`src/rtl/seq_pkg.sv`:
```
// Shared definitions for the serial pattern source and its matching detectors.
// Latency: n/a (types and constants only).
// Backpressure: n/a.
package seq_pkg;

  typedef enum logic [1:0] {
    IDLE = 2'd0,
    SEND = 2'd1,
    GAP  = 2'd2,
    FIN  = 2'd3
  } seq_state_t;

  // Default pattern. The detector blocks import the same values, so the
  // source and the sink cannot drift apart.
  localparam int                   SEQ_PAT_W    = 5;
  localparam logic [SEQ_PAT_W-1:0] SEQ_PATTERN  = 5'b11011;
  localparam int                   SEQ_OVL_SKIP = 2;

endpackage

```
`src/rtl/seq_pattern_tx_if.sv`:
```
// Control/serial bundle between a requester and seq_pattern_tx.
// Latency: n/a (wires only).
// Backpressure: none; the stream is fire-and-forget, and start is ignored while busy.
// Ports: master drives start/reps/ovl/gap and observes the stream;
//        slave (the transmitter) drives sout/sout_vld/occ_end/busy/done.
interface seq_pattern_tx_if #(
  parameter int CNT_W = 8,
  parameter int GAP_W = 4
);
  logic             start;
  logic [CNT_W-1:0] reps;
  logic             ovl;
  logic [GAP_W-1:0] gap;
  logic             sout;
  logic             sout_vld;
  logic             occ_end;
  logic             busy;
  logic             done;

  modport master (
    output start, reps, ovl, gap,
    input  sout, sout_vld, occ_end, busy, done
  );

  modport slave (
    input  start, reps, ovl, gap,
    output sout, sout_vld, occ_end, busy, done
  );
endinterface

```
`src/rtl/seq_bit_counter.sv`:
```
// Loadable saturating down-counter with a zero flag for the current value.
// Latency: the count updates on the edge after load/dec; cnt_nxt shows that value combinationally.
// Backpressure: none; load has priority over dec, and dec at zero holds zero.
// Ports: clk, rst (sync, active high), load/load_val, dec -> cnt_nxt, zero.
module seq_bit_counter #(
  parameter int W = 4
) (
  input  logic         clk,
  input  logic         rst,
  input  logic         load,
  input  logic [W-1:0] load_val,
  input  logic         dec,
  output logic [W-1:0] cnt_nxt,
  output logic         zero
);
  logic [W-1:0] cnt;

  always_comb begin
    cnt_nxt = cnt;
    if (load) begin
      cnt_nxt = load_val;
    end else if (dec && (cnt != '0)) begin
      cnt_nxt = cnt - 1'b1;
    end
  end

  always_ff @(posedge clk) begin
    if (rst) begin
      cnt <= '0;
    end else begin
      cnt <= cnt_nxt;
    end
  end

  assign zero = (cnt == '0);
endmodule

```
`src/rtl/seq_pattern_tx.sv`:
```
// Bit-serial pattern source: emits PATTERN (MSB first) reps times, with gaps or overlapped.
// Latency: the first bit is on sout the cycle after start is sampled; done follows the last bit.
// Backpressure: none; start is ignored unless IDLE, and rst abandons a transfer without done.
// Ports: clk, rst (sync, active high); bus (slave): start/reps/ovl/gap in, sout/sout_vld/occ_end/busy/done out.
module seq_pattern_tx
  import seq_pkg::*;
#(
  parameter int               PAT_W    = SEQ_PAT_W,
  parameter logic [PAT_W-1:0] PATTERN  = SEQ_PATTERN,
  parameter int               OVL_SKIP = SEQ_OVL_SKIP,
  parameter int               CNT_W    = 8,
  parameter int               GAP_W    = 4
) (
  input  logic             clk,
  input  logic             rst,
  seq_pattern_tx_if.slave  bus
);
  localparam int IDX_W = $clog2(PAT_W);

  seq_state_t       state, state_nxt;
  logic             ovl_q;
  logic [GAP_W-1:0] gap_q;
  logic             start_acc;

  logic             idx_load, idx_dec, idx_zero;
  logic [IDX_W-1:0] idx_val, idx_nxt;
  logic             rem_load, rem_dec, rem_zero;
  logic [CNT_W-1:0] rem_nxt;
  logic             gap_load, gap_dec, gap_zero;
  logic [GAP_W-1:0] gap_nxt;

  // idx: index of the bit currently on sout. rem: occurrences still owed,
  // counting the current one. gap: zero bits still owed, counting the current one.
  seq_bit_counter #(.W(IDX_W)) u_idx (
    .clk(clk), .rst(rst), .load(idx_load), .load_val(idx_val),
    .dec(idx_dec), .cnt_nxt(idx_nxt), .zero(idx_zero)
  );

  seq_bit_counter #(.W(CNT_W)) u_rem (
    .clk(clk), .rst(rst), .load(rem_load), .load_val(bus.reps),
    .dec(rem_dec), .cnt_nxt(rem_nxt), .zero(rem_zero)
  );

  seq_bit_counter #(.W(GAP_W)) u_gap (
    .clk(clk), .rst(rst), .load(gap_load), .load_val(gap_q),
    .dec(gap_dec), .cnt_nxt(gap_nxt), .zero(gap_zero)
  );

  always_comb begin
    state_nxt = state;
    start_acc = 1'b0;
    idx_load  = 1'b0;
    idx_dec   = 1'b0;
    idx_val   = IDX_W'(PAT_W - 1);
    rem_load  = 1'b0;
    rem_dec   = 1'b0;
    gap_load  = 1'b0;
    gap_dec   = 1'b0;

    case (state)
      IDLE: begin
        if (bus.start) begin
          if (bus.reps != '0) begin
            start_acc = 1'b1;
            rem_load  = 1'b1;
            idx_load  = 1'b1;
            state_nxt = SEND;
          end else begin
            state_nxt = FIN;
          end
        end
      end

      SEND: begin
        if (idx_zero) begin
          rem_dec = 1'b1;
          // rem_zero only guards against a counter that is already empty.
          if ((rem_nxt == '0) || rem_zero) begin
            state_nxt = FIN;
          end else if (ovl_q) begin
            // Resume past the shared prefix: no bubble, gap ignored.
            idx_load = 1'b1;
            idx_val  = IDX_W'(PAT_W - 1 - OVL_SKIP);
          end else if (gap_q != '0) begin
            gap_load  = 1'b1;
            state_nxt = GAP;
          end else begin
            idx_load = 1'b1;
          end
        end else begin
          idx_dec = 1'b1;
        end
      end

      GAP: begin
        gap_dec = 1'b1;
        if ((gap_nxt == '0) || gap_zero) begin
          idx_load  = 1'b1;
          state_nxt = SEND;
        end
      end

      FIN: begin
        state_nxt = IDLE;
      end

      default: begin
        state_nxt = IDLE;
      end
    endcase
  end

  always_ff @(posedge clk) begin
    if (rst) begin
      state <= IDLE;
    end else begin
      state <= state_nxt;
    end
  end

  // Outputs are registered from the state and index being entered, so they
  // line up with the cycle in which that state is current.
  always_ff @(posedge clk) begin
    if (rst) begin
      ovl_q        <= 1'b0;
      gap_q        <= '0;
      bus.sout     <= 1'b0;
      bus.sout_vld <= 1'b0;
      bus.occ_end  <= 1'b0;
      bus.busy     <= 1'b0;
      bus.done     <= 1'b0;
    end else begin
      if (start_acc) begin
        ovl_q <= bus.ovl;
        gap_q <= bus.gap;
      end
      bus.sout     <= (state_nxt == SEND) ? PATTERN[idx_nxt] : 1'b0;
      bus.sout_vld <= (state_nxt == SEND) || (state_nxt == GAP);
      bus.occ_end  <= (state_nxt == SEND) && (idx_nxt == '0);
      bus.busy     <= (state_nxt == SEND) || (state_nxt == GAP);
      bus.done     <= (state_nxt == FIN);
    end
  end
endmodule

```
`src/flat_wrapper.sv`:
```
// flat-port wrapper written by rule: the top's interface ports become plain ports
module seq_pattern_tx_flat import seq_pkg::*;
#(
  parameter int               PAT_W    = SEQ_PAT_W,
  parameter logic [PAT_W-1:0] PATTERN  = SEQ_PATTERN,
  parameter int               OVL_SKIP = SEQ_OVL_SKIP,
  parameter int               CNT_W    = 8,
  parameter int               GAP_W    = 4
)
  (clk, rst, bus_start, bus_reps, bus_ovl, bus_gap, bus_sout, bus_sout_vld, bus_occ_end, bus_busy, bus_done);
  seq_pattern_tx_if #(.CNT_W(CNT_W), .GAP_W(GAP_W)) bus_i ();
  input  logic clk;
  input  logic rst;
  input wire logic [$bits(bus_i.start)-1:0] bus_start;
  input wire logic [$bits(bus_i.reps)-1:0] bus_reps;
  input wire logic [$bits(bus_i.ovl)-1:0] bus_ovl;
  input wire logic [$bits(bus_i.gap)-1:0] bus_gap;
  output wire logic [$bits(bus_i.sout)-1:0] bus_sout;
  output wire logic [$bits(bus_i.sout_vld)-1:0] bus_sout_vld;
  output wire logic [$bits(bus_i.occ_end)-1:0] bus_occ_end;
  output wire logic [$bits(bus_i.busy)-1:0] bus_busy;
  output wire logic [$bits(bus_i.done)-1:0] bus_done;
  assign bus_i.start = bus_start;
  assign bus_i.reps = bus_reps;
  assign bus_i.ovl = bus_ovl;
  assign bus_i.gap = bus_gap;
  assign bus_sout = bus_i.sout;
  assign bus_sout_vld = bus_i.sout_vld;
  assign bus_occ_end = bus_i.occ_end;
  assign bus_busy = bus_i.busy;
  assign bus_done = bus_i.done;
  seq_pattern_tx #(.PAT_W(PAT_W), .PATTERN(PATTERN), .OVL_SKIP(OVL_SKIP), .CNT_W(CNT_W), .GAP_W(GAP_W)) u_core (.clk(clk), .rst(rst), .bus(bus_i));
endmodule
```
`config.mk`:
```
export PLATFORM = asap7
export DESIGN_NAME = seq_pattern_tx_flat
export DESIGN_NICKNAME = d
export VERILOG_FILES = /design/src/rtl/seq_pkg.sv /design/src/rtl/seq_pattern_tx_if.sv /design/src/rtl/seq_bit_counter.sv /design/src/rtl/seq_pattern_tx.sv /design/src/flat_wrapper.sv
export SDC_FILE = /design/constraint.sdc
export NUM_CORES = 1
export LEC_CHECK = 0
export BUFFER_PORTS_ARGS = -buffer_cell BUFx2_ASAP7_75t_R
export CAP_MARGIN = 25
export CELL_PAD_IN_SITES_DETAIL_PLACEMENT = 0
export CELL_PAD_IN_SITES_GLOBAL_PLACEMENT = 1
export CORE_MARGIN = 1
export CORE_UTILIZATION = 45
export CORNER = WC
export DETAILED_ROUTE_END_ITERATION = 8
export PLACE_DENSITY = 0.86
export RECOVER_POWER = 100
export SETUP_SLACK_MARGIN = 2.0
export SYNTH_ARGS = -nofsm -noshare
export SYNTH_HDL_FRONTEND = slang
export SYNTH_SLANG_ARGS = --single-unit
export TNS_END_PERCENT = 100
```
`constraint.sdc`:
```
# times in ps, capacitances in fF
create_clock -name clk -period 650 [get_ports clk]
set_input_delay 32.5 -clock clk [delete_from_list [all_inputs] [get_ports clk]]
set_output_delay 32.5 -clock clk [all_outputs]
set_load 2 [all_outputs]
```
---- After elaboration in Yosys (flattened, before gate mapping) ----
Memory sizes are Yosys's and may differ from the RTL's. A register that Yosys moved wholly into a read port is not among the register bits.
Cells that the tools add are included.
word-level totals
  register bits ........................... 25
  ROM bits ................................ 8
  input bits .............................. 16
  output and inout port bits .............. 5
  logic and storage cells ................. 77
  memories ................................ 1
operators by class
  add/subtract/negate cells ............... 3
  equal/unequal tests ..................... 6
  muxes and demuxes ....................... 37
  bitwise gates (word level) .............. 1
  reductions and logical operators ........ 20
memory list
  name             depth  bits a word  rd ports  clocked after Yosys merged registers in  wr ports  RTL line               text
  (no name shown)  8      1            1         1                                        0         seq_pattern_tx.sv:137  bus.sout <= (state_nxt == SEND) ? PATTERN[idx_nxt] : 1'b0;
operator list
  operator                                          count
  2-to-1 mux 1 bit                                  18
  2-to-1 mux 3 bit                                  6
  zero test 8 bit                                   2
  2-to-1 mux 8 bit                                  2
  nonzero test 8 bit                                2
  2-to-1 mux 2 bit                                  7
  == test 2 bit, second input constant              4
  zero test 4 bit                                   2
  2-to-1 mux 4 bit                                  2
  one-hot mux 2 bit (4 select lines)                1
  nonzero test 4 bit                                2
  subtractor 8 x 1 -> 8 bit, second input constant  1
  zero test 3 bit                                   2
  == test 2 x 1 -> 1 bit, second input constant     2
  logical AND 1 bit                                 4
  subtractor 4 x 1 -> 4 bit, second input constant  1
  logical OR 1 bit                                  3
  one-hot mux 1 bit (3 select lines)                1
  nonzero test 3 bit                                1
  subtractor 3 x 1 -> 3 bit, second input constant  1
  zero test 2 bit                                   1
  OR reduction 2 bit                                1
  inverter 1 bit                                    1

---- Depth between registers and ports, before layout ----
Gate-level depths: netlist of the first run.
  depth in word-level cells ............... 19
  mapped depth ............................ 11
  depth with buffers taken out ............ 9

---- Hierarchy ----
From an unflattened synthesis of the first run, not the netlist that was laid out.
second synthesis, totals
  cell total of the unflattened synthesis .. 215
  area, all modules ....................... 26.200 um2
modules (own cells, without submodules)
  module                           times used  cells an instance  area an instance (um2)  sequential area each (um2)
  seq_pattern_tx                   1           87                 9.783                   3.208
  seq_bit_counter at u_core.u_rem  1           74                 9.069                   2.333
  seq_bit_counter at u_core.u_gap  1           31                 4.520                   1.166
  seq_bit_counter at u_core.u_idx  1           23                 2.829                   0.875

---- Worst setup path after synthesis of the first run ----
Ideal clock, no wire load.
  path type ............................... flip-flop to flip-flop
  start ................................... register u_core.u_rem.cnt[2]
  end ..................................... register u_core.bus.sout (netlist name)
  library setup time ...................... 7.9 ps
  arrival ................................. 568.8 ps
  data required time ...................... 642.1 ps
  slack ................................... 73.2 ps
  cell stages (with the launch flop) ...... 11
  buffers on the path ..................... 1
  clock period less this slack ............ 576.8 ps
  cells stage by stage .................... DFFHQNx1 -> AND5x1 -> AND5x1 -> XNOR2x2 -> AOI22x1 -> AND3x2 -> AOI211x1 -> AO221x1 -> AO21x1 -> OA211x2 -> BUFx6f
between the ends
  cells in the longest elaborated chain, start to end .. 17
  elaborated cells between the ends (all ways) .. 29
  classes of those cells .................. 1 x add/sub; 1 x eq/ne; 18 x mux; 1 x bitwise; 8 x reduce/logical
ends and longest elaborated chain
  element                                                                            RTL line               text
  start, declared                                                                    seq_bit_counter.sv:16  logic [W-1:0] cnt;
  start signal, assigned                                                             seq_bit_counter.sv:31  cnt <= cnt_nxt;
  parallel branches: the longest is 5 deep, another holds subtractor 8 x 1 -> 8 bit  --
  logical OR 1 bit (*)                                                               seq_pattern_tx.sv:78   if ((rem_nxt == '0) || rem_zero) begin
  2-to-1 mux 1 bit                                                                   seq_pattern_tx.sv:78
  2-to-1 mux 1 bit                                                                   seq_pattern_tx.sv:75   if (idx_zero) begin
  2-to-1 mux 1 bit                                                                   seq_pattern_tx.sv:60   case (state)
  2-to-1 mux 4 bit                                                                   seq_bit_counter.sv:20  if (load) begin
  zero test 4 bit                                                                    seq_pattern_tx.sv:97   if ((gap_nxt == '0) || gap_zero) begin
  logical OR 1 bit                                                                   seq_pattern_tx.sv:97
  2-to-1 mux 2 bit                                                                   seq_pattern_tx.sv:97
  one-hot mux 2 bit (4 select lines)                                                 seq_pattern_tx.sv:60
  == test 2 x 1 -> 1 bit                                                             seq_pattern_tx.sv:137
  inverter 1 bit (no line)                                                           --
  OR reduction 2 bit (no line)                                                       --
Every way passes the cells marked *.
A chain may end at the register's enable or synchronous reset.

---- Final worst setup path of the first run ----
  start ................................... register u_core.state[1]
  end ..................................... register u_core.bus.occ_end (netlist name)
between the ends
  cells in the longest elaborated chain, start to end .. 18
  elaborated cells between the ends (all ways) .. 41
  classes of those cells .................. 4 x eq/ne; 27 x mux; 10 x reduce/logical
ends and longest elaborated chain
  element                             RTL line               text
  start, declared                     seq_pattern_tx.sv:20   seq_state_t state, state_nxt;
  start signal, assigned              seq_pattern_tx.sv:117  state <= state_nxt;
  == test 2 x 1 -> 1 bit              seq_pattern_tx.sv:60
  2-to-1 mux 1 bit                    seq_pattern_tx.sv:60
  logical AND 1 bit                   seq_bit_counter.sv:22  end else if (dec && (cnt != '0)) begin
  2-to-1 mux 8 bit                    seq_bit_counter.sv:22
  2-to-1 mux 8 bit                    seq_bit_counter.sv:20
  zero test 8 bit                     seq_pattern_tx.sv:78
  logical OR 1 bit                    seq_pattern_tx.sv:78
  2-to-1 mux 1 bit                    seq_pattern_tx.sv:78
  [... 2 more ...]                    --
  2-to-1 mux 4 bit                    seq_bit_counter.sv:20
  zero test 4 bit                     seq_pattern_tx.sv:97
  logical OR 1 bit                    seq_pattern_tx.sv:97
  2-to-1 mux 1 bit                    seq_pattern_tx.sv:97
  one-hot mux 1 bit (3 select lines)  seq_pattern_tx.sv:60
  2-to-1 mux 3 bit                    seq_bit_counter.sv:20
  zero test 3 bit                     seq_pattern_tx.sv:139  bus.occ_end <= (state_nxt == SEND) && (idx_nxt == '0);
  logical AND 1 bit (*)               seq_pattern_tx.sv:139
Every way passes the cells marked *; elsewhere a longest branch is shown, timed or not.

==> results of run 1 <==
-- kinds of logic after synthesis --
logic type                after synthesis
buffers and inverters                  33
and+or+nand+nor                        71
xor gates and xnor gates                6
DFF                                    26
AOI/OAI and AO/OA                      46
-- layer usage --
| layer | vias to the layer above | GRT usage | share of wire |
|---|---|---|---|
| M2 | 920 | 0.1432 | 0.39 |
| M6 | 0 | 0 | 0 |
| M7 | - | 0 | 0 |
| M3 | 101 | 0.1350 | 0.48 |
| M1 | 691 | - | - |
| M5 | 0 | 0.01802 | 0.030 |
| M4 | 13 | 0.01820 | 0.095 |
-- how the worst max path moves through the flow --
stage / from / to / slack (ps)
floorplan: u_core.u_rem.cnt[2] / u_core.bus.sout / 73
global placement: u_core.state[1] / u_core.bus.occ_end / 55
detailed placement: u_core.state[1] / u_core.bus.occ_end / 46
CTS: u_core.state[1] / u_core.bus.occ_end / 41
global route: u_core.state[1] / u_core.bus.occ_end / 19
finish: u_core.state[1] / u_core.bus.occ_end / 36
-- where the power goes --
group	internal [µW]	total, µW	switching [µW]	leakage [µW]
logic	40.8	81.0	39.9	0.210
registers	50.3	57.3	6.92	0.0705
clock network	4.33	15.6	11.3	0.00389
-- synthesized netlist by cell type, types with 3 or more instances --
cell type | instances | area share
AND4x1 | 6 | 0.026
OR2x2 | 3 | 0.011
OA21x2 | 9 | 0.039
AO21x1 | 10 | 0.038
XOR2x2 | 3 | 0.021
OR3x1 | 3 | 0.011
NAND2x1 | 13 | 0.049
BUFx2 | 8 | 0.025
NOR2x1 | 13 | 0.049
XNOR2x2 | 3 | 0.021
AND2x2 | 7 | 0.026
DFFHQNx1 | 26 | 0.33
INVx1 | 22 | 0.041
OR4x1 | 6 | 0.026
OA211x2 | 9 | 0.045
AND5x1 | 3 | 0.015
AOI211x1 | 3 | 0.023
AND3x1 | 8 | 0.030
-- registers in the layout (all words and copies together) (netlist names) --
register / flops
u_core.gap_q: 4
u_core.bus.sout: 1
u_core.ovl_q: 1
u_core.bus.sout_vld: 1
u_core.bus.done: 1
u_core.u_idx.cnt: 3
u_core.u_rem.cnt: 8
u_core.state: 2
u_core.u_gap.cnt: 4
u_core.bus.occ_end: 1
-- repair_timing --
| item | CTS | global route |
|---|---|---|
| endpoints found under the hold margin | 7 | 0 |
| hold buffers | 7 | 0 |
| endpoints found under the setup margin | 0 | 0 |
| gates resized for setup | 0 | 0 |
-- area by class of cell --
type / instances / area [µm²]
flip-flops and latches: 26 / 7.582
inverters: 22 / 0.9623
multi-input cells: 123 / 13.73
fillers: 259 / 23.69
clock inverters: 1 / 0.07290
clock buffers: 3 / 0.2187
well taps: 52 / 1.516
repair buffers: 31 / 2.260
-- through the flow --
step                std cells  hold slack, ps
CTS                       258           9.605
floorplan                 182           25.50
global placement          247           79.53
global route              258           6.921
detailed placement        247           79.75
finish                    258           9.809
==> summary.md, run 1 <==
| Metric | Value |
|---|---|
| Ys flop type | `DFFHQNx1` |
| Synth Warn # | `1` |
| CP top delay family | `compound AO/OA/AOI/OAI gates` |
| Pwr Total | `153.9 µW` |
| Largest net degree at the start of global routing | `16` |
| Compound-Gate Fraction of Synth Area | `0.2464` |
| Buffers on Ports | `20` |
| Chip Height | `9.188 µm` |
| Synth Cell Area | `23.26 µm²` |
| Critical path type | `flop to flop` |
| Unrepaired setup endpoints after global routing | `false` |
| Most common cell after layout, fill and taps aside | `BUFx2` |
| Commonest non-fill, non-tap cells in the layout | `BUFx2, DFFHQNx1, INVx1` |
| Total Routed Length | `433 µm` |
| Die width | `9.188 µm` |
| CTS Buf Count | `3` |
| Final net count | `223` |
| Adder-Cell Fraction of Synth Area | `0` |
| CP endpoint kind | `flop` |
| Leakage | `0.2842 µW` |
| Max Slew Vio Count | `0` |
| DR pass1 iterations | `2` |
| Total stage count of the critical path | `9` |
| Startpoint types | `flop` |
| Endpoints failing setup | `0` |
| Area grow syn2layout | `13.29%` |
| Post-Syn Nets | `198` |
| Hold path endpoint | `u_core.u_gap.cnt[2]` |
| CP Cell Sequence | `AND3x1 > OA21x2 > AO21x1 > OA21x2 > AND5x2 > AOI211x1 > AO221x1 > NAND2x1 > AND5x1` |
| Die area | `84.42 µm²` |
| Post-Layout Inst Area | `26.35 µm²` |
| VDD IR max | `1.530 mV` |
| GRT overflow | `0` |
| Root buf cell | `BUFx2` |
| Synth unique cells | `36` |
| # IOs | `21` |
| Critical R2R Launch | `u_core.state[1]` |
| Fin util | `0.5265` |
| DRT iter0 DRCs | `32` |
| Final Cycle Share | `0.9445` |
| Final WS setup | `36.06 ps` |
| HPWL after DPL | `347.7 µm` |
| TritonCTS clock tree | `built` |
| First-pass GRT wire length | `727 µm` |
| Hold Fails Final Rpt | `0` |
| R2R Path End | `u_core.bus.occ_end` |
| M3 wire length | `210 µm` |
| Core region area | `50.04 µm²` |
| Num rows | `26` |
| Min-Delay Path Class | `primary input to flop` |
| CP dominant cell by count | `OA21x2` |
| Place WS | `45.90 ps` |
| Fin crit period | `613.9 ps` |
| N_diodes | `0` |
| Number of global-route vias before repair | `1634` |
| Clock Path Buffers | `2` |
| Power per cell area | `5842 mW/mm²` |
| GPL Wtd Cong | `0.5324` |
| Worst Clk Skew | `8.972 ps` |
| Setup bufs post-CTS | `0` |
| Max frequency | `1629 MHz` |
| Wl on M2 | `168 µm` |
| Xor-xnor portion of the synthesized cell area | `0.04138` |
| Dpl cell area | `25.56 µm²` |
| Largest family of logic cells by synthesized area | `simple AND/OR/NAND/NOR gates` |
| Avg Synthesized Cell Area | `0.1278 µm²` |
| Register bit total from synthesis | `26` |
| Hold Path Depth | `2` |
| WP data required | `713 ps` |
| M4 WL | `41 µm` |
| Antenna-violating nets left | `0` |
| Clk pin slew, worst setup/hold paths | `71 ps` |
| Setup TNS | `0 ps` |
| Post-synthesis simple-gate area fraction | `0.3034` |
| Vias per cell | `6.686` |
| Async set or reset register ratio after synthesis | `0` |
| Share of cells above drive strength 1 | `0.3883` |
| Hold path start | `rst` |
| Register area share after synthesis | `0.3260` |
| Effective utilization at floorplan | `0.4647` |
| Clock sinks | `26` |
| Critical path buffers and inverters | `0` |
| H-tree depth | `1` |
| Relative slew slack | `0.6179` |
| R2r setup slk | `36 ps` |
| Worst-margin pin slew | `122.3 ps` |
| Worst-skew pair later-pin latency | `76 ps` |
| Via count | `1725` |
| Critical Path AT | `677 ps` |
| Drt drc | `0` |
| Status | `finished, final reports clean` |
| R2R depth | `9` |
| Synthesized instance count | `182` |
| CP max FO | `9` |
| Max Cap Viol | `0` |
| Average wire per standard cell | `1.678 µm` |
| Tot GR Track Use | `0.06522` |
| Slowest-stage cell, CP | `DFFHQNx1` |
| Critical path's largest stage delay | `119 ps` |
(Power assumes the default switching activity.)
==> run 2: changes to the inputs <==
- BUFFER_PORTS_ARGS: -buffer_cell BUFx2_ASAP7_75t_R -> -buffer_cell BUFx4_ASAP7_75t_R
==> run 2 against run 1 <==
Net effect: global-route usage is 0.15 points higher; via count shrank 1.4%; register-to-register slack about the same; combinational power grew 3.0%; non-clock buffer count down 3; wire length grew 3.2%; clock power decreased by 9%; core utilization rose by 0.58 points; count of clock-buffer cells in the layout stayed put; sequential share of layout area fell by 0.32 points; final area grew 1.1%.
==> summary.md, run 2 (synthesis results as in run 1) <==
| Metric | Value |
|---|---|
| # IOs | `21` |
| Share of cells above drive strength 1 | `0.3762` |
| Multi-input gate area | `13.73 µm²` |
| CP dominant cell by count | `OA21x2` |
| Clk pin slew, worst setup/hold paths | `63 ps` |
| Vias per cell | `6.693` |
| CP top delay family | `compound AO/OA/AOI/OAI gates` |
| Relative slew slack | `0.7039` |
| GPL Wtd Cong | `0.5462` |
| Tot GR Track Use | `0.06674` |
| Max Slew Vio Count | `0` |
| Critical path type | `flop to flop` |
| Hold Fails Final Rpt | `0` |
| Final WS setup | `37.31 ps` |
| Antenna-violating nets left | `0` |
| TritonCTS clock tree | `built` |
| Unrepaired setup endpoints after global routing | `false` |
| Max Cap Viol | `0` |
| Buffers on Ports | `20` |
| Effective utilization at floorplan | `0.4647` |
| Min-Delay Path Class | `primary input to flop` |
| Clock sinks | `26` |
| Worst Clk Skew | `6.858 ps` |
| H-tree depth | `1` |
| CP Cell Sequence | `AND3x1 > OA21x2 > AO21x1 > OA21x2 > AND5x2 > AOI211x1 > AO221x1 > NAND2x1 > AND5x1` |
| Total Routed Length | `447 µm` |
| Most common cell after layout, fill and taps aside | `DFFHQNx1` |
| GRT overflow | `0` |
| CTS Buf Count | `3` |
| DRT iter0 DRCs | `34` |
| CP endpoint kind | `flop` |
| Worst-margin pin slew | `94.75 ps` |
| Leakage | `0.2980 µW` |
| Status | `finished, final reports clean` |
| N_diodes | `0` |
| Place WS | `51.65 ps` |
| Fin crit period | `612.7 ps` |
| Core region area | `50.04 µm²` |
| Num rows | `26` |
| Average wire per standard cell | `1.760 µm` |
| Min Hold Slack | `7.844 ps` |
| Critical path's largest stage delay | `119 ps` |
| Number of global-route vias before repair | `1532` |
| Post-cts resize count | `0` |
| Register Area | `7.582 µm²` |
| Slowest-stage cell, CP | `DFFHQNx1` |
| Final Cycle Share | `0.9426` |
| Root buf cell | `BUFx2` |
| Max frequency | `1632 MHz` |
| Power per cell area | `5815 mW/mm²` |
| CP max FO | `9` |
| Area grow syn2layout | `14.55%` |
| Post-cts hold buffer count | `3` |
| Worst-skew pair later-pin latency | `73 ps` |
| Largest regs | `u_core.u_rem.cnt x8, u_core.gap_q x4, u_core.u_gap.cnt x4` |
| HPWL after DPL | `352.4 µm` |
| First-pass GRT wire length | `734 µm` |
| Endpoints failing setup | `0` |
| Die area | `84.42 µm²` |
| Commonest non-fill, non-tap cells in the layout | `DFFHQNx1, INVx1, BUFx4` |
| Critical path buffers and inverters | `0` |
| Critical Path AT | `666 ps` |
| Largest net degree at the start of global routing | `15` |
| Startpoint types | `flop` |
| Setup TNS | `0 ps` |
| Layout fillers | `257` |
| Drt drc | `0` |
| Via count | `1700` |
| Final net count | `220` |
| WP data required | `704 ps` |
| Die width | `9.188 µm` |
| DR pass1 iterations | `4` |
| VDD IR max | `1.378 mV` |
| Clock Path Buffers | `2` |
| Largest register FFs | `8` |
| Chip Height | `9.188 µm` |
| Setup bufs post-CTS | `0` |
| Biggest register | `u_core.u_rem.cnt` |
run 2: cell types whose count changed in the layout (fill, tap and decap cells not counted), sizes merged:
cell  before  now
BUF       34   31
INV       23   22
run 2: worst register-to-register path, stage delays in order, from the launching register on:
cell and delay (ps):
DFFHQNx1 119, AND3x1 87, OA21x2 76, AO21x1 37, OA21x2 36, AND5x2 62
AOI211x1 32, AO221x1 61, NAND2x1 21, AND5x1 62
run 2: cell type report:
class / instances / area share
Sequential cell: 26 / 0.2846
Timing Repair Buffer: 28 / 0.09852
Inverter: 22 / 0.03612
Tap cell: 52 / 0.05692
Clock buffer: 3 / 0.008210
Multi-Input combinational cell: 123 / 0.5156
run 2: metal layers:
metal,vias up,track usage,routed length (µm)
M6,0,0,0
M4,20,0.01724,41
M2,899,0.1573,180
M3,97,0.1258,208
M7,-,0,0
M5,0,0.02402,17
M1,684,-,-
run 2: worst paths after layout:
kind,slack [ps],start,endpoint,cells past startpoint
min,8,bus_reps[3],u_core.u_rem.cnt[3],3
min reg2reg,93,u_core.gap_q[2],u_core.u_gap.cnt[2],1
max,37,u_core.state[1],u_core.bus.occ_end,9
max reg2reg,37,u_core.state[1],u_core.bus.occ_end,9
run 2: metrics by stage:
step	cell area, µm²	cells	total power [µW]	utilization
6_report	26.64	254	154.9	0.5323
5_1_grt	26.64	254	160.3	0.5323
4_1_cts	26.65	254	154.8	0.5326
3_5_place_dp	26.21	248	141.6	0.5239
3_3_place_gp	26.21	248	140.9	0.5239
2_1_floorplan	23.26	182	130.6	-
run 2: power by group:
part           switching (µW)  leakage, µW  internal, µW
clock                    10.4      0.00283          3.76
sequential               6.95       0.0705          50.3
combinational            40.3        0.225          42.9
total                    57.7        0.298          96.9
==> run 3: changes to the inputs <==
- SYNTH_HIERARCHICAL: not set -> 1
- SYNTH_MINIMUM_KEEP_SIZE: not set -> 0
==> run 3 against run 2 <==
Net effect: the run now ends with setup timing unresolved; synthesized area grew 13%; critical path depth grew 12; clock skew grew 1.1 ps; sequential power shrank 20%; setup slack lost 270 ps; register-to-register slack lost 270 ps; wire length grew 14%; first-iteration DRC count shrank 38%; non-clock buffer count grew 60; highest routed layer unchanged.
==> summary.md, run 3 <==
| Metric | Value |
|---|---|
| Status | `complete, but fails checks` |
| Failing checks | `setup timing` |
| Largest regs | `u_core/u_rem/cnt x8, u_core/gap_q x4, u_core/u_gap/cnt x4` |
| H-tree depth | `1` |
| Chip Height | `9.630 µm` |
| Tot GR Track Use | `0.07263` |
| R2r setup slk | `-234 ps` |
| Min-Delay Path Class | `primary input to flop` |
| Xor-xnor portion of the synthesized cell area | `0.02615` |
| Buffers on Ports | `20` |
| Fin crit period | `883.9 ps` |
| CP endpoint kind | `flop` |
| Die width | `9.630 µm` |
| Avg Synthesized Cell Area | `0.1219 µm²` |
| Adder-Cell Fraction of Synth Area | `0` |
| Post-synth top area cell | `DFFHQNx1` |
| Async set or reset register ratio after synthesis | `0` |
| Register bit total from synthesis | `26` |
| Core region area | `55.11 µm²` |
| Post-Layout Inst Area | `34.61 µm²` |
| Clk pin slew, worst setup/hold paths | `62 ps` |
| WP data required | `710 ps` |
| Power per cell area | `3514 mW/mm²` |
| Hold Fails Final Rpt | `0` |
| Endpoints failing setup | `10` |
| Area grow syn2layout | `32.11%` |
| Min Hold Slack | `9.848 ps` |
| Effective utilization at floorplan | `0.4754` |
| Synth Cell Area | `26.20 µm²` |
| Largest net degree at the start of global routing | `14` |
| Slowest-stage cell, CP | `DFFHQNx1` |
| Leakage | `0.4577 µW` |
| Share of cells above drive strength 1 | `0.5382` |
| Worst-skew pair later-pin latency | `75 ps` |
| Clock sinks | `26` |
| Register Area | `7.582 µm²` |
| Worst Clk Skew | `7.972 ps` |
| Final WS setup | `-233.9 ps` |
| CP max FO | `7` |
| HPWL after DPL | `406.3 µm` |
| Register area share after synthesis | `0.2894` |
| Drt drc | `0` |
| TritonCTS clock tree | `built` |
| Max Cap Viol | `0` |
| Max frequency | `1131 MHz` |
| Non-Filler Instances | `342` |
| Multi-input gate area | `16.10 µm²` |
| Synth unique cells | `40` |
| Post-Syn Nets | `231` |
| VDD IR max | `0.8953 mV` |
| Relative slew slack | `0.7245` |
| Die area | `92.74 µm²` |
| Synthesized instance count | `215` |
| Post-synthesis simple-gate area fraction | `0.3005` |
| Area share of the largest cell type after synthesis | `0.2894` |
| Critical Path AT | `944 ps` |
| Largest family of logic cells by synthesized area | `simple AND/OR/NAND/NOR gates` |
| Num rows | `27` |
| Critical path's largest stage delay | `97 ps` |
| Synth top area cells | `DFFHQNx1, INVx1, OA211x2` |
| Ys flop type | `DFFHQNx1` |
| Average wire per standard cell | `1.485 µm` |
| DP Cell Count | `327` |
| Unrepaired setup endpoints after global routing | `true` |
| Via count | `2065` |
| Startpoint types | `flop` |
| Root buf cell | `BUFx2` |
| CP Cell Sequence | `AND3x4 > INVx2 > OR2x2 > INVx2 > INVx2 > OA211x2 > AO22x1 > OR4x1 > OA21x2 > AND3x4 > BUFx6f > OR3x1 > NAND2x1 > OR4x1 > NAND2x1 > AO221x2 > INVx2 > OA21x2 > AOI22x1 > NOR2x1 > AND4x2` |
| Worst-margin pin slew | `88.16 ps` |
| First-pass GRT wire length | `851 µm` |
| Clock Path Buffers | `2` |
| DR pass1 iterations | `3` |
| Largest register FFs | `8` |
| GRT overflow | `0` |
| Total Routed Length | `508 µm` |
| GPL Wtd Cong | `0.5743` |
| Layout fillers | `314` |
| Commonest non-fill, non-tap cells in the layout | `BUFx2, INVx1, DFFHQNx1` |
| CP dominant cell by count | `INVx2` |
| Dpl cell area | `32.66 µm²` |
| Synth Warn # | `36` |
| Critical path type | `flop to flop` |
| Biggest register | `u_core/u_rem/cnt` |
| Antenna-violating nets left | `0` |
| Max Slew Vio Count | `0` |
| Synth top cells by count | `INVx1, DFFHQNx1, AND3x1, NAND2x1, OA211x2` |
| CTS Buf Count | `3` |
| Compound-Gate Fraction of Synth Area | `0.2571` |
| N_diodes | `0` |
| Final Cycle Share | `1.360` |
| DRT iter0 DRCs | `21` |
| Pwr Total | `121.6 µW` |
| Vias per cell | `6.038` |
| Top-count cell post-synth | `INVx1` |
| Most common cell after layout, fill and taps aside | `BUFx2` |
| # IOs | `21` |
| Number of global-route vias before repair | `2015` |
| Final net count | `306` |
run 3: path summary, 6_finish.rpt:
| kind | end | from | cells past startpoint |
|---|---|---|---|
| setup / recovery | u_core/bus.occ_end | u_core/state[1] | 21 |
| hold / removal | u_core/u_gap/cnt[0] | rst | 3 |
| setup reg to reg | u_core/bus.occ_end | u_core/state[1] | 21 |
| hold reg to reg | u_core/gap_q[1] | u_core/gap_q[1] | 2 |
run 3: critical path: cells and delay by family (launching register included):
kind	cells	cell delay (ps)
DFF	1	97
AOI/OAI and AO/OA	6	273
buffers and inverters	5	105
and+or+nand+nor	10	391
run 3: repair_timing:
item | 4_1_cts | 5_1_grt
gates cloned | 0 | 0
resized for setup | 19 | 1
hold buffers | 1 | 0
hold endpoints to repair | 5 | 0
setup buffers | 7 | 4
pin swaps | 24 | 11
endpoints found under the setup margin | 12 | 12
run 3: cell type report:
| type | count | share of cell area |
|---|---|---|
| timing repair buffer | 88 | 0.2165 |
| clock buffer | 3 | 0.006318 |
| tap | 54 | 0.04549 |
| multi-input combinational | 136 | 0.4650 |
| inverter | 34 | 0.04634 |
| tie | 1 | 0.001264 |
| sequential | 26 | 0.2190 |
run 3: stage by stage:
step	utilization	TNS (ps)	worst slack, ps
floorplan	-	-2397	-342.4
CTS	0.6217	-1638	-232.3
global route	0.6280	-1984	-261.0
detailed placement	0.5926	-1931	-260.8
finish	0.6280	-1740	-233.9
global placement	0.5926	-1899	-255.1
run 3: cells by family after synthesis:
family                 count (synthesis)
other                                  1
AND/OR/NAND/NOR                       80
XOR/XNOR                               4
buffers and inverters                 52
flip-flops                            26
AO/OA/AOI/OAI                         52
run 3: where the power goes:
group | switching, µW | leakage [µW] | internal (µW)
Clock | 10.6 | 0.00283 | 3.76
Combinational | 27.2 | 0.384 | 33.8
Sequential | 2.78 | 0.0711 | 43.1
run 3: metal layers:
metal / up-vias / wire length [µm] / track usage / part of all wire
M7: - / 0 / 0 / 0
M6: 0 / 0 / 0 / 0
M5: 0 / 16 / 0.02318 / 0.031
M4: 17 / 38 / 0.01631 / 0.075
M3: 76 / 251 / 0.1501 / 0.49
M2: 1091 / 202 / 0.1615 / 0.40
M1: 881 / - / - / -
